===== config.mk =====
export PLATFORM = ihp-sg13g2
export DESIGN_NAME = simple_receiver
export DESIGN_NICKNAME = d
export VERILOG_FILES = /design/src/rtl/simple_uart_pkg.sv /design/src/rtl/simple_synchronizer.sv /design/src/rtl/simple_receiver.sv
export SDC_FILE = /design/constraint.sdc
export NUM_CORES = 1
export LEC_CHECK = 0
export BUFFER_PORTS_ARGS = -buffer_cell sg13g2_buf_2
export CORE_ASPECT_RATIO = 0.9
export CORE_MARGIN = 20
export CORE_UTILIZATION = 30
export DETAILED_ROUTE_END_ITERATION = 16
export PLACE_DENSITY = 0.58
export SYNTH_ARGS = -nofsm -noshare
export SYNTH_HDL_FRONTEND = slang
export SYNTH_HIERARCHICAL = 1
export SYNTH_SLANG_ARGS = --single-unit

===== constraint.sdc =====
create_clock -name clk -period 1.5 [get_ports clk]
set_clock_uncertainty 0.05 [all_clocks]
set_input_delay 0.075 -clock clk [delete_from_list [all_inputs] [get_ports clk]]
set_output_delay 0.075 -clock clk [all_outputs]
set_load 0.02 [all_outputs]

===== src/rtl/simple_uart_pkg.sv =====
// Timing and width definitions shared by both ends of the simple_uart family,
// so that transmitter and receiver always agree on bit timing.
package simple_uart_pkg;

  localparam int unsigned DEFAULT_WORD_WIDTH = 8;

  // Number of system clock cycles spanned by one bit on the line.
  function automatic int unsigned bit_cycles(input int unsigned clock_frequency,
                                             input int unsigned baud_rate);
    return clock_frequency / baud_rate;
  endfunction

endpackage


===== src/rtl/simple_synchronizer.sv =====
// Two-flop synchroniser for a single asynchronous input; the reset value is
// chosen by the instantiating block to match the input's idle level.
module simple_synchronizer #(
  parameter logic RESET_VALUE = 1'b1
) (
  input  logic clk,
  input  logic rst,
  input  logic din,
  output logic dout
);

  logic meta;

  always_ff @(posedge clk or negedge rst) begin
    if (!rst) begin
      meta <= RESET_VALUE;
      dout <= RESET_VALUE;
    end else begin
      meta <= din;
      dout <= meta;
    end
  end

endmodule


===== src/rtl/simple_receiver.sv =====
// UART receiver: samples an 8N1-style line at mid-bit, writes each well-framed
// word into a downstream FIFO and flags framing errors and overruns.
module simple_receiver
  import simple_uart_pkg::*;
#(
  parameter int unsigned CLOCK_FREQUENCY = 32'd100_000_000,
  parameter int unsigned BAUD_RATE       = 32'd115200,
  parameter int unsigned WORD_WIDTH      = DEFAULT_WORD_WIDTH
) (
  input  logic                  clk,
  input  logic                  rst,
  input  logic                  din,
  input  logic                  full,
  output logic                  we,
  output logic [WORD_WIDTH-1:0] dout,
  output logic                  frame_error,
  output logic                  overrun
);

  localparam int unsigned ONE_CYCLE  = bit_cycles(CLOCK_FREQUENCY, BAUD_RATE);
  localparam int unsigned HALF_CYCLE = ONE_CYCLE / 2;
  localparam logic [31:0] ONE_LAST   = 32'(ONE_CYCLE - 1);
  localparam logic [31:0] HALF_LAST  = 32'(HALF_CYCLE - 1);
  localparam logic [31:0] WORD_LAST  = 32'(WORD_WIDTH - 1);

  generate
    if (ONE_CYCLE < 4) begin : g_timing_check
      $error("simple_receiver: CLOCK_FREQUENCY/BAUD_RATE must be at least 4");
    end
  endgenerate

  typedef enum logic [2:0] {
    IDLE,
    START,
    DATA,
    STOP,
    BREAK
  } rx_state_t;

  rx_state_t             state;
  rx_state_t             next_state;
  logic                  rx_s;
  logic [31:0]           clocks;
  logic [31:0]           received_bits;
  logic [WORD_WIDTH-1:0] shift;
  logic                  bit_done;
  logic                  half_done;
  logic                  last_bit;
  logic                  we_d;
  logic                  frame_error_d;
  logic                  overrun_d;

  simple_synchronizer #(
    .RESET_VALUE(1'b1)
  ) u_rx_sync (
    .clk (clk),
    .rst (rst),
    .din (din),
    .dout(rx_s)
  );

  assign bit_done  = (clocks == ONE_LAST);
  assign half_done = (clocks == HALF_LAST);
  assign last_bit  = (received_bits == WORD_LAST);

  always_ff @(posedge clk or negedge rst) begin
    if (!rst) state <= IDLE;
    else      state <= next_state;
  end

  always_comb begin
    next_state = state;
    case (state)
      IDLE:    if (!rx_s) next_state = START;
      START:   if (half_done) next_state = rx_s ? IDLE : DATA;
      DATA:    if (bit_done && last_bit) next_state = STOP;
      STOP:    if (bit_done) next_state = rx_s ? IDLE : BREAK;
      BREAK:   if (rx_s) next_state = IDLE;
      default: next_state = IDLE;
    endcase
  end

  // Leaving STOP right at mid-stop-bit lets a back-to-back start edge be seen.
  always_comb begin
    we_d          = 1'b0;
    frame_error_d = 1'b0;
    overrun_d     = 1'b0;
    if (state == STOP && bit_done) begin
      we_d          = rx_s && !full;
      overrun_d     = rx_s && full;
      frame_error_d = !rx_s;
    end
  end

  always_ff @(posedge clk or negedge rst) begin
    if (!rst) begin
      clocks        <= '0;
      received_bits <= '0;
      shift         <= '0;
    end else begin
      case (state)
        START: clocks <= half_done ? '0 : clocks + 32'd1;
        DATA: begin
          if (bit_done) begin
            shift         <= {rx_s, shift[WORD_WIDTH-1:1]};
            received_bits <= received_bits + 32'd1;
            clocks        <= '0;
          end else begin
            clocks <= clocks + 32'd1;
          end
        end
        STOP: clocks <= bit_done ? '0 : clocks + 32'd1;
        default: begin
          clocks        <= '0;
          received_bits <= '0;
        end
      endcase
    end
  end

  always_ff @(posedge clk or negedge rst) begin
    if (!rst) begin
      we          <= 1'b0;
      frame_error <= 1'b0;
      overrun     <= 1'b0;
      dout        <= '0;
    end else begin
      we          <= we_d;
      frame_error <= frame_error_d;
      overrun     <= overrun_d;
      if (we_d) dout <= shift;
    end
  end

endmodule


[Word-level counts from Yosys, hierarchy flattened]
Cells that the tools add are included.
Cells by class
  $add $sub $neg: 2
  equal/unequal tests: 13
  muxes and demuxes: 16
  bitwise gates (word level): 1
  reductions and logical operators: 12
Operators by type and width (number)
  32-bit one-hot mux with 2 select lines: 2
  32-bit 2-to-1 mux: 3
  32-bit by 1-bit adder with 32-bit output (second input constant): 2
  32-bit by 10-bit equality test with 1-bit output (second input constant): 1
  32-bit by 3-bit equality test with 1-bit output (second input constant): 1
  32-bit by 9-bit equality test with 1-bit output (second input constant): 1
  3-bit 2-to-1 mux: 6
  3-bit one-hot mux with 5 select lines: 1
  2-bit inequality test (second input constant): 5
  3-bit by 2-bit equality test with 1-bit output (second input constant): 2
  5-bit AND reduction: 1
  1-bit logical AND: 4
  2-bit AND reduction: 2
  2-bit OR reduction: 2
  3-bit by 1-bit equality test with 1-bit output (second input constant): 1
  3-bit equality test (second input constant): 1
  3-bit zero test: 1
  1-bit 2-to-1 mux: 3
  1-bit zero test: 2
  2-bit 2-to-1 mux: 1
  2-bit by 1-bit inequality test with 1-bit output (second input constant): 1
  1-bit NOT: 1
Storage, ports and cells
  bits in registers: 88
  input port bits: 4
  output and inout bits: 11
  logic and storage cells: 54

[Longest topological paths before layout]
Gate-level depths: netlist of run 1.
  depth in word-level cells: 4
  depth in mapped cells: 10
  gate-level depth less buffers: 6

[Hierarchy]
The synthesis of run 1 kept the hierarchy.
By module, submodules not included
  simple_receiver: times used 1, cells each 485, area an instance 8302.5 um^2, sequential area each 4213.0 um^2
  simple_synchronizer: times used 1, cells each 4, area an instance 112.5 um^2, sequential area each 98.0 um^2

[Worst setup path before layout of run 1]
Ideal clock, no wire load.
  kind: register to register
  start point: register clocks[0]
  end point: register clocks[31]
  library setup time: 0.120 ns
  arrival: 1.313 ns
  slack: 0.017 ns
  cell stages (with the launch flop): 9
  period minus slack after synthesis: 1.483 ns
  cell sequence: dfrbpq_1 > buf_8 > and4_1 > buf_8 > nand4_1 > nor4_2 > nand4_1 > xor2_1 > nor2_2
On the way
  word-level cells in the longest chain between the ends: 3
  elaborated cells on any way between the ends: 6
  those cells by class: add/sub: 1; eq/ne: 2; mux: 3
RTL lines
  from (decl): line simple_receiver.sv:43  | logic [31:0] clocks;
  from (signal assigned): line simple_receiver.sv:102  | START: clocks <= half_done ? '0 : clocks + 32'd1;
  from (signal assigned): line simple_receiver.sv:109  | clocks <= clocks + 32'd1;
  from (signal assigned): line simple_receiver.sv:112  | STOP: clocks <= bit_done ? '0 : clocks + 32'd1;
  32-bit by 1-bit adder with 32-bit output (tied with other cells): line simple_receiver.sv:102, simple_receiver.sv:109, simple_receiver.sv:112
  32-bit 2-to-1 mux, on equally long branches: line simple_receiver.sv:102, simple_receiver.sv:104, simple_receiver.sv:112
  32-bit one-hot mux with 2 select lines (*): line simple_receiver.sv:101  | case (state)
Mark *: on every way between the ends. The rest lies on a longest branch, timed or not.
A chain may end at the register's enable or synchronous reset.

[Final worst setup path of run 1]
  start point: register clocks[28]
  end point: register received_bits[3]
On the way
  word-level cells in the longest chain between the ends: 3
RTL lines
  32-bit by 10-bit equality test with 1-bit output: line simple_receiver.sv:62  | assign bit_done = (clocks == ONE_LAST);
  2-bit inequality test (no line)
  2-bit AND reduction (no line)
  to (signal assigned): line simple_receiver.sv:106  | received_bits <= received_bits + 32'd1;
  to (decl): line simple_receiver.sv:44  | logic [31:0] received_bits;
Every way passes these cells.

==> results.sh, run 1 <==
export IMPL_cts_root_buf="buf_8"
export IMPL_grt_max_degree=17
export IMPL_finalCritPeriodShare=0.9703
export IMPL_die_w_um=216.5
export IMPL_grt_total_usage=0.04862
export IMPL_ios=15
export IMPL_dpl_cell_area_um2=9168
export IMPL_num_rows=41
export IMPL_violations="max-fanout violations"
export IMPL_path_max_fanout=7
export IMPL_final_cells=629
export IMPL_worst_slack_ns=0.04460
export IMPL_startpoint_type="flip-flop"
export IMPL_cts_tree="built"
export IMPL_initial_core_util=0.3082
export IMPL_core_area_um2=27300
export IMPL_place_ws_ns=-0.09716
export IMPL_well_tap_count=0
export IMPL_peakVddDrop_v=0.01711
export IMPL_syn_cell_area_um2=8415
export IMPL_finalHoldViolations=0
export IMPL_area_growth_pct=22.16
export IMPL_antenna_found_initial=0
export IMPL_clk_latency_ns=0.30
export IMPL_relSlewSlack=0.8187
export IMPL_status="finished, violations left"
export IMPL_critPathArrivalTime_ns=1.58
export IMPL_final_util=0.3766
export IMPL_port_buffers=14
export IMPL_timing_critical_path_to_type="flip-flop"
export IMPL_clockBufferDepth=2
export IMPL_crit_type="flip-flop to flip-flop"
export IMPL_holdWs_ns=0.1420
export IMPL_antenna_cells=0
export IMPL_setup_viol=0
export IMPL_vias=3893
export IMPL_p_leak_nw=1114
export IMPL_dp_cells=584
export IMPL_grt_pass1_vias=3898
export IMPL_drc=0
export IMPL_max_freq_mhz=687.1
export IMPL_dieArea_um2=43070
export IMPL_power_mw=6.579
export IMPL_avgViaCountPerCell=6.189
export IMPL_yosysUniqueCellTypes=34
export IMPL_ant_nets=0
export IMPL_hp_class="flip-flop to flip-flop"
export IMPL_stdcell_area_um2=10280
export IMPL_netlist_top_cells_area="dfrbpq_1, nor2_1, mux2_1"
export IMPL_grt_pass1_wl_mm=24.28
export IMPL_wl_mm=15.26
export IMPL_cts_sinks=88
export IMPL_rsz0062_at_grt="true"
export IMPL_timing_final_max_slew_violations=0
export IMPL_ys_flop_type="dfrbpq_1"
export IMPL_min_period_ns=1.455
export IMPL_clkTransAtPathRegs_ns=0.03
export IMPL_drv_fanout=1
export IMPL_drt_first_iter_violations=191
export IMPL_ys_seq_area_frac=0.5123
export IMPL_htreeDepth=4
export IMPL_globalplace_congestion=0.4703
export IMPL_yosys_warnings=4
export IMPL_synth_area_leader_cell="dfrbpq_1"
export IMPL_ys_seq_elements=88
export IMPL_globalRouteOverflowTotal=0
export IMPL_die_h_um=198.9
export IMPL_synth_top_area_share=0.5123
export IMPL_synth_nets=493
export IMPL_p_per_area_nw_per_um2=640.0
export IMPL_wl_per_cell_um=24.26
export IMPL_syn_area_per_cell_um2=17.21
export IMPL_drv_cap=0
export IMPL_worstMarginPinSlew_ns=0.4546
export IMPL_fin_setup_tns_ns=0
export IMPL_drive_gt1_frac=0.1479
export IMPL_dp_final_hpwl_mm=11.38
export IMPL_cp_required_ns=1.62
export IMPL_first_pass_iters=4
export IMPL_synth_cells=489
export IMPL_nets=627
export IMPL_cts_made_buffers=17
==> worst paths after layout <==
| check | end | from | slack (ns) | depth (start not counted) |
|---|---|---|---|---|
| max | received_bits[3] | clocks[28] | 0.04 | 10 |
| min | u_rx_sync/dout | u_rx_sync/meta | 0.14 | 0 |
| max reg2reg | received_bits[3] | clocks[28] | 0.04 | 10 |
| min reg2reg | u_rx_sync/dout | u_rx_sync/meta | 0.14 | 0 |
| max in group asynchronous | dout[2] | rst | 0.51 | 5 |
| min in group asynchronous | received_bits[18] | rst | 0.34 | 2 |
==> cells by family (layout without fill, tap and decap cells) <==
family | after synthesis | after routing | share of synthesized area
DFF | 88 | 88 | 0.5123
xor gates and xnor gates | 36 | 36 | 0.06210
buffers and inverters | 58 | 198 | 0.05584
and+or+nand+nor | 226 | 226 | 0.2540
AOI/OAI and AO/OA | 63 | 63 | 0.07696
muxes | 18 | 18 | 0.03881
==> final cells by class <==
| class | instances | area [µm²] |
|---|---|---|
| Inverter | 24 | 134.3 |
| Timing Repair Buffer | 149 | 1332 |
| Sequential cell | 88 | 4316 |
| Multi-Input combinational cell | 343 | 3705 |
| Fill cell | 1750 | 17020 |
| Clock buffer | 17 | 749.3 |
| Clock inverter | 8 | 43.55 |
==> synthesized netlist by cell type, types with 11 or more instances <==
cell type,number
dfrbpq_1,88
nor2_1,52
nand2_1,38
nand3_1,29
nand4_1,27
a21oi_1,24
inv_1,22
o21ai_1,19
mux2_1,18
nor4_1,18
xnor2_1,18
xor2_1,18
buf_1,16
and2_1,12
buf_2,11
==> state kept, by name, indices dropped and copies added, names as in the netlist <==
signal          count
clocks             32
dout                8
frame_error         1
overrun             1
received_bits      32
shift               8
state               3
u_rx_sync/dout      1
u_rx_sync/meta      1
we                  1
==> cells in the final DEF, fill, tap and decap left out, types with 7 or more instances in the layout <==
| cell | instances |
|---|---|
| dfrbpq_1 | 85 |
| nor4_2 | 7 |
| buf_1 | 94 |
| nand4_1 | 27 |
| nand3_1 | 29 |
| nand2b_1 | 8 |
| xnor2_1 | 18 |
| nand2_1 | 36 |
| buf_2 | 40 |
| nor4_1 | 13 |
| xor2_1 | 18 |
| buf_16 | 16 |
| nor2_1 | 52 |
| o21ai_1 | 19 |
| mux2_1 | 18 |
| inv_1 | 30 |
| buf_8 | 8 |
| a21oi_1 | 24 |
| nor3_1 | 9 |
| or4_1 | 8 |
| a21o_1 | 10 |
| and2_1 | 12 |
==> report_power, final <==
group / switching, mW / total (mW) / internal, mW
combinational: 0.582 / 0.911 / 0.329
sequential: 0.0361 / 3.31 / 3.28
clock: 0.743 / 2.36 / 1.61
==> metal layers <==
| layer | part of all wire | track usage | vias up | wire length [µm] |
|---|---|---|---|---|
| Metal5 | 0 | 0 | - | 0 |
| Metal4 | 0.028 | 0 | 0 | 420 |
| Metal1 | - | - | 2062 | - |
| Metal2 | 0.53 | 0.1208 | 1762 | 8046 |
| Metal3 | 0.45 | 0.07875 | 69 | 6791 |
==> critical path: stages (launching register included) <==
cell,delay [ns]
dfrbpq_1,0.19
nor4_2,0.16
nand4_1,0.13
buf_2,0.11
buf_2,0.10
nor3_2,0.12
buf_2,0.12
buf_8,0.08
a21oi_1,0.06
o21ai_1,0.13
a21oi_1,0.09
==> repair_timing <==
item,4_1_cts,5_1_grt
setup endpoints to repair,44,65
endpoints found under the hold margin,4,0
resized for setup,5,21
setup buffers,6,11
hold buffers,3,0
pin swaps,7,27
(Power assumes the default switching activity.)
==> run 2: changes to the inputs <==
--- a/config.mk
+++ b/config.mk
@@ -10,7 +10,7 @@
 export CORE_MARGIN = 20
 export CORE_UTILIZATION = 30
 export DETAILED_ROUTE_END_ITERATION = 16
-export PLACE_DENSITY = 0.58
+export PLACE_DENSITY = 0.56
 export SYNTH_ARGS = -nofsm -noshare
 export SYNTH_HDL_FRONTEND = slang
 export SYNTH_HIERARCHICAL = 1
==> constraint.sdc (replaced) <==
create_clock -name clk -period 1.6 [get_ports clk]
set_clock_uncertainty 0.05 [all_clocks]
set_input_delay 0.08 -clock clk [delete_from_list [all_inputs] [get_ports clk]]
set_output_delay 0.08 -clock clk [all_outputs]
set_load 0.02 [all_outputs]
==> results.sh, run 2 (same netlist as run 1, synthesis figures left out) <==
export IMPL_status="finished, violations left"
export IMPL_violations="max-fanout violations"
export IMPL_globalplace_congestion=0.4642
export IMPL_seqCellArea_um2=4311
export IMPL_crit_family="simple AND/OR/NAND/NOR gates"
export IMPL_r2r_cells=8
export IMPL_cp_required_ns=1.73
export IMPL_vias=3725
export IMPL_r2r_start="clocks[7]"
export IMPL_place_ws_ns=-0.002547
export IMPL_timing_critical_path_to_type="flip-flop"
export IMPL_cts_root_buf="buf_8"
export IMPL_hp_start="u_rx_sync/meta"
export IMPL_path_max_fanout=6
export IMPL_use_metal3=0.07497
export IMPL_ant_nets=0
export IMPL_fillers=1730
export IMPL_rrSetupSlack_ns=0.09
export IMPL_p_leak_nw=1142
export IMPL_dp_final_hpwl_mm=10.94
export IMPL_cts_tree="built"
export IMPL_reg_largest_list="clocks: 32 flops, received_bits: 32 flops"
export IMPL_wl_mm=14.52
export IMPL_timing_final_max_slew_violations=0
export IMPL_clkTransAtPathRegs_ns=0.03
export IMPL_startpoint_type="flip-flop"
export IMPL_setup_viol=0
export IMPL_nets=592
export IMPL_final_cells=594
export IMPL_drc=0
export IMPL_critPathSlowestCell="dfrbpq_1"
export IMPL_worstMarginPinSlew_ns=0.2703
export IMPL_relSlewSlack=0.8922
export IMPL_dp_cells=556
export IMPL_holdWs_ns=0.1431
export IMPL_wl_per_cell_um=24.45
export IMPL_first_pass_iters=4
export IMPL_peakVddDrop_v=0.006862
export IMPL_metal2_length_mm=7.893
export IMPL_grt_max_degree=17
export IMPL_finalCritPeriodShare=0.9420
export IMPL_htreeDepth=4
export IMPL_grt_total_usage=0.04661
export IMPL_crit_type="flip-flop to flip-flop"
export IMPL_drt_first_iter_violations=172
export IMPL_p_per_area_nw_per_um2=610.7
export IMPL_cts_sinks=88
export IMPL_cts_made_buffers=17
export IMPL_min_to="u_rx_sync/dout"
export IMPL_critPathArrivalTime_ns=1.64
export IMPL_clockBufferDepth=2
export IMPL_well_tap_count=0
export IMPL_ios=15
export IMPL_antenna_found_initial=0
export IMPL_layout_commonest_cell="dfrbpq_1"
export IMPL_dieArea_um2=43070
export IMPL_cpMostUsedCell="nand4_1"
export IMPL_core_area_um2=27300
export IMPL_globalRouteOverflowTotal=0
export IMPL_antenna_cells=0
export IMPL_die_w_um=216.5
export IMPL_multi_input_area_um2=3676
export IMPL_final_util=0.3625
export IMPL_drive_gt1_frac=0.1212
export IMPL_grt_use_metal2=0.1165
export IMPL_max_freq_mhz=663.5
export IMPL_cp_slowest_stage_delay_ns=0.25
export IMPL_clk_latency_ns=0.30
export IMPL_use_metal4=0
export IMPL_min_path_cells=0
export IMPL_drv_fanout=1
export IMPL_finalHoldViolations=0
export IMPL_final_cell_mix="dfrbpq_1, buf_1, nor2_1, nand2_1, buf_2"
export IMPL_wl_metal3_mm=6.496
export IMPL_grt_pass1_vias=3813
export IMPL_wl_metal4_um=132
export IMPL_die_h_um=198.9
export IMPL_port_buffers=14
export IMPL_min_period_ns=1.507
export IMPL_num_rows=41
export IMPL_r2r_end="clocks[24]"
export IMPL_grt_pass1_wl_mm=23.33
export IMPL_area_growth_pct=17.59
export IMPL_critPathBufInv=2
export IMPL_crit_chain="and4_2 > nand4_1 > buf_2 > buf_1 > nor3_2 > nand4_1 > xor2_1 > nor2_1"
export IMPL_worst_slack_ns=0.09277
export IMPL_drv_cap=0
export IMPL_avgViaCountPerCell=6.271
export IMPL_initial_core_util=0.3082
export IMPL_busiest_layer="Metal2"
export IMPL_hp_class="flip-flop to flip-flop"
-- run 2: worst max-delay path by stage --
stage / startpoint / end / cells past startpoint
3_5_place_dp: clocks[28] / shift[1] / 7
5_1_grt: clocks[27] / received_bits[17] / 7
2_1_floorplan: clocks[0] / clocks[31] / 8
4_1_cts: clocks[21] / received_bits[14] / 8
6_report: clocks[7] / clocks[24] / 8
3_3_place_gp: clocks[21] / received_bits[24] / 7
-- run 2: power by group --
part,switching [mW],total [mW],internal [mW]
clock network,0.687,2.20,1.51
registers,0.0449,3.12,3.07
logic,0.492,0.726,0.234
total,1.22,6.04,4.82
-- run 2: worst register-to-register path: stages, from the launching register on --
cell	delay (ns)
dfrbpq_1	0.25
and4_2	0.22
nand4_1	0.15
buf_2	0.15
buf_1	0.09
nor3_2	0.15
nand4_1	0.16
xor2_1	0.12
nor2_1	0.05
-- run 2: metrics by stage --
step	total power, mW	instance area [µm²]	setup TNS, ns
after global placement	3.863	8900	-0.02603
after global routing	6.253	9896	-0.02956
after floorplan	3.572	8415	0
after CTS	6.091	9763	0
after detailed placement	3.858	8900	-0.006096
final	6.043	9896	0
-- run 2: final cells by class --
cell class	count	share of cell area
clock buffer	17	0.07572
clock inverter	8	0.004400
inverter	24	0.01357
multi-input combinational	343	0.3715
sequential	88	0.4356
timing repair buffer	114	0.09919
-- run 2: per-layer routing --
layer	up-vias	part of all wire
Metal1	1986	-
Metal2	1706	0.54
Metal3	33	0.45
Metal4	0	0.0091
Metal5	-	0
-- run 2: what timing repair did --
item / 4_1_cts / 5_1_grt
endpoints found under the setup margin: 16 / 31
cloned: 0 / 0
pin swaps: 3 / 13
setup buffers: 2 / 8
hold buffers: 3 / 0
resized for setup: 1 / 11
endpoints found under the hold margin: 4 / 0
==> run 3: changes to the inputs <==
--- a/config.mk
+++ b/config.mk
@@ -5,7 +5,7 @@
 export SDC_FILE = /design/constraint.sdc
 export NUM_CORES = 1
 export LEC_CHECK = 0
-export BUFFER_PORTS_ARGS = -buffer_cell sg13g2_buf_2
+export BUFFER_PORTS_ARGS = -buffer_cell sg13g2_buf_4
 export CORE_ASPECT_RATIO = 0.9
 export CORE_MARGIN = 20
 export CORE_UTILIZATION = 30
==> results.sh, run 3 (same netlist as run 1, synthesis figures left out) <==
export IMPL_ant_nets=0
export IMPL_dp_cells=562
export IMPL_cts_sinks=88
export IMPL_cts_made_buffers=17
export IMPL_min_to="u_rx_sync/dout"
export IMPL_drc=0
export IMPL_r2r_end="received_bits[2]"
export IMPL_die_w_um=216.5
export IMPL_multi_input_area_um2=3678
export IMPL_cts_tree="built"
export IMPL_drv_cap=0
export IMPL_clk_latency_ns=0.30
export IMPL_grt_max_degree=17
export IMPL_peakVddDrop_v=0.01481
export IMPL_final_util=0.3694
export IMPL_max_freq_mhz=655.5
export IMPL_violations="max-fanout violations"
export IMPL_critPathSlowestCell="or3_1"
export IMPL_cp_required_ns=1.73
export IMPL_first_pass_iters=4
export IMPL_cts_root_buf="buf_8"
export IMPL_worstMarginPinSlew_ns=0.3185
export IMPL_ios=15
export IMPL_status="finished, violations left"
export IMPL_dp_final_hpwl_mm=10.99
export IMPL_antenna_cells=0
export IMPL_core_area_um2=27300
export IMPL_combPwrFrac=0.125
export IMPL_nets=602
export IMPL_drt_first_iter_violations=157
export IMPL_clock_power_share=0.364
export IMPL_holdWs_ns=0.1472
export IMPL_globalRouteOverflowTotal=0
export IMPL_dpl_cell_area_um2=9057
export IMPL_r2r_start="clocks[29]"
export IMPL_globalplace_congestion=0.4643
export IMPL_wl_mm=14.67
export IMPL_timing_critical_path_to_type="flip-flop"
export IMPL_power_internal_mw=4.836
export IMPL_r2r_cells=9
export IMPL_critPathArrivalTime_ns=1.66
export IMPL_drive_gt1_frac=0.1258
export IMPL_critPathBufInv=3
export IMPL_num_rows=41
export IMPL_die_h_um=198.9
export IMPL_place_ws_ns=-0.01737
export IMPL_p_sw_mw=1.238
export IMPL_crit_type="flip-flop to flip-flop"
export IMPL_dieArea_um2=43070
export IMPL_min_period_ns=1.526
export IMPL_fillers=1741
export IMPL_final_cells=604
export IMPL_hp_class="flip-flop to flip-flop"
export IMPL_p_per_area_nw_per_um2=602.3
export IMPL_seq_power_share=0.511
export IMPL_initial_core_util=0.3082
export IMPL_power_mw=6.075
export IMPL_antenna_found_initial=0
export IMPL_area_growth_pct=19.86
export IMPL_grt_pass1_vias=3834
export IMPL_htreeDepth=4
export IMPL_clkTransAtPathRegs_ns=0.03
export IMPL_layout_commonest_cell="dfrbpq_1"
export IMPL_relSlewSlack=0.8730
export IMPL_finalCritPeriodShare=0.9535
export IMPL_timing_final_max_slew_violations=0
export IMPL_port_buffers=14
export IMPL_switching_share=0.2038
export IMPL_well_tap_count=0
export IMPL_startpoint_type="flip-flop"
export IMPL_seqCellArea_um2=4315
export IMPL_min_path_cells=0
export IMPL_path_max_fanout=6
export IMPL_avgViaCountPerCell=6.260
export IMPL_p_leak_nw=1129
export IMPL_final_cell_mix="dfrbpq_1, buf_1, nor2_1, nand2_1, inv_1"
export IMPL_vias=3781
export IMPL_setup_viol=0
export IMPL_crit_chain="nor4_2 > nand4_1 > buf_2 > or3_1 > buf_4 > buf_8 > or4_1 > a21oi_1 > a21o_1"
export IMPL_cp_slowest_stage_delay_ns=0.22
export IMPL_rrSetupSlack_ns=0.07
export IMPL_grt_total_usage=0.04767
export IMPL_stdcell_area_um2=10090
export IMPL_fin_setup_tns_ns=0
export IMPL_worst_slack_ns=0.07444
export IMPL_finalHoldViolations=0
export IMPL_grt_pass1_wl_mm=23.85
export IMPL_drv_fanout=1
export IMPL_hp_start="u_rx_sync/meta"
export IMPL_crit_family="simple AND/OR/NAND/NOR gates"
export IMPL_reg_largest_list="clocks: 32 flops, received_bits: 32 flops"
export IMPL_wl_per_cell_um=24.29
export IMPL_clockBufferDepth=2
## run 3: changes by cell type in the layout (fill, tap and decap cells not counted), sizes merged
cell  change
buf      +10
## run 3: timing repair
item                                    4_1_cts  5_1_grt
resized for setup                             0       14
setup buffers                                 2       12
hold endpoints to repair                      6        0
pin swaps                                     1        9
endpoints found under the setup margin        1       53
hold buffers                                  3        0
## run 3: routing by layer
layer	GRT usage	routed length, µm
Metal2	0.1205	7582
Metal3	0.07568	6576
Metal4	0	514
Metal5	0	0
## run 3: how the worst max path moves through the flow
stage	from	endpoint	slack, ns	cells after the start
final	clocks[29]	received_bits[2]	0.07	9
after global routing	clocks[7]	clocks[27]	-0.01	8
after CTS	clocks[21]	received_bits[19]	0.02	7
after detailed placement	clocks[21]	received_bits[11]	-0.02	8
after global placement	clocks[21]	received_bits[11]	-0.004	8
after floorplan	clocks[0]	clocks[31]	0.12	8
## run 3: area by class of cell
cell class,instances,area share
flip-flops and latches,88,0.4278
repair buffers,124,0.1157
multi-input cells,343,0.3646
clock inverters,8,0.004317
inverters,24,0.01331
clock buffers,17,0.07429
## run 3: power groups by stage
| stage | combinational, mW | clock, mW | sequential (mW) |
|---|---|---|---|
| 5_1_grt | 0.857 | 2.35 | 3.11 |
| 3_5_place_dp | 0.750 | 0 | 3.13 |
| 2_1_floorplan | 0.448 | 0 | 3.12 |
| 4_1_cts | 0.757 | 2.25 | 3.10 |
| 6_report | 0.761 | 2.21 | 3.10 |
| 3_3_place_gp | 0.742 | 0 | 3.13 |
## run 3: worst reg2reg max path: cells and delay by family, from the launching register on
kind / cells / stage delay (ns)
simple gates: 4 / 0.70
flops: 1 / 0.18
buf+inv: 3 / 0.31
compound gates: 2 / 0.16
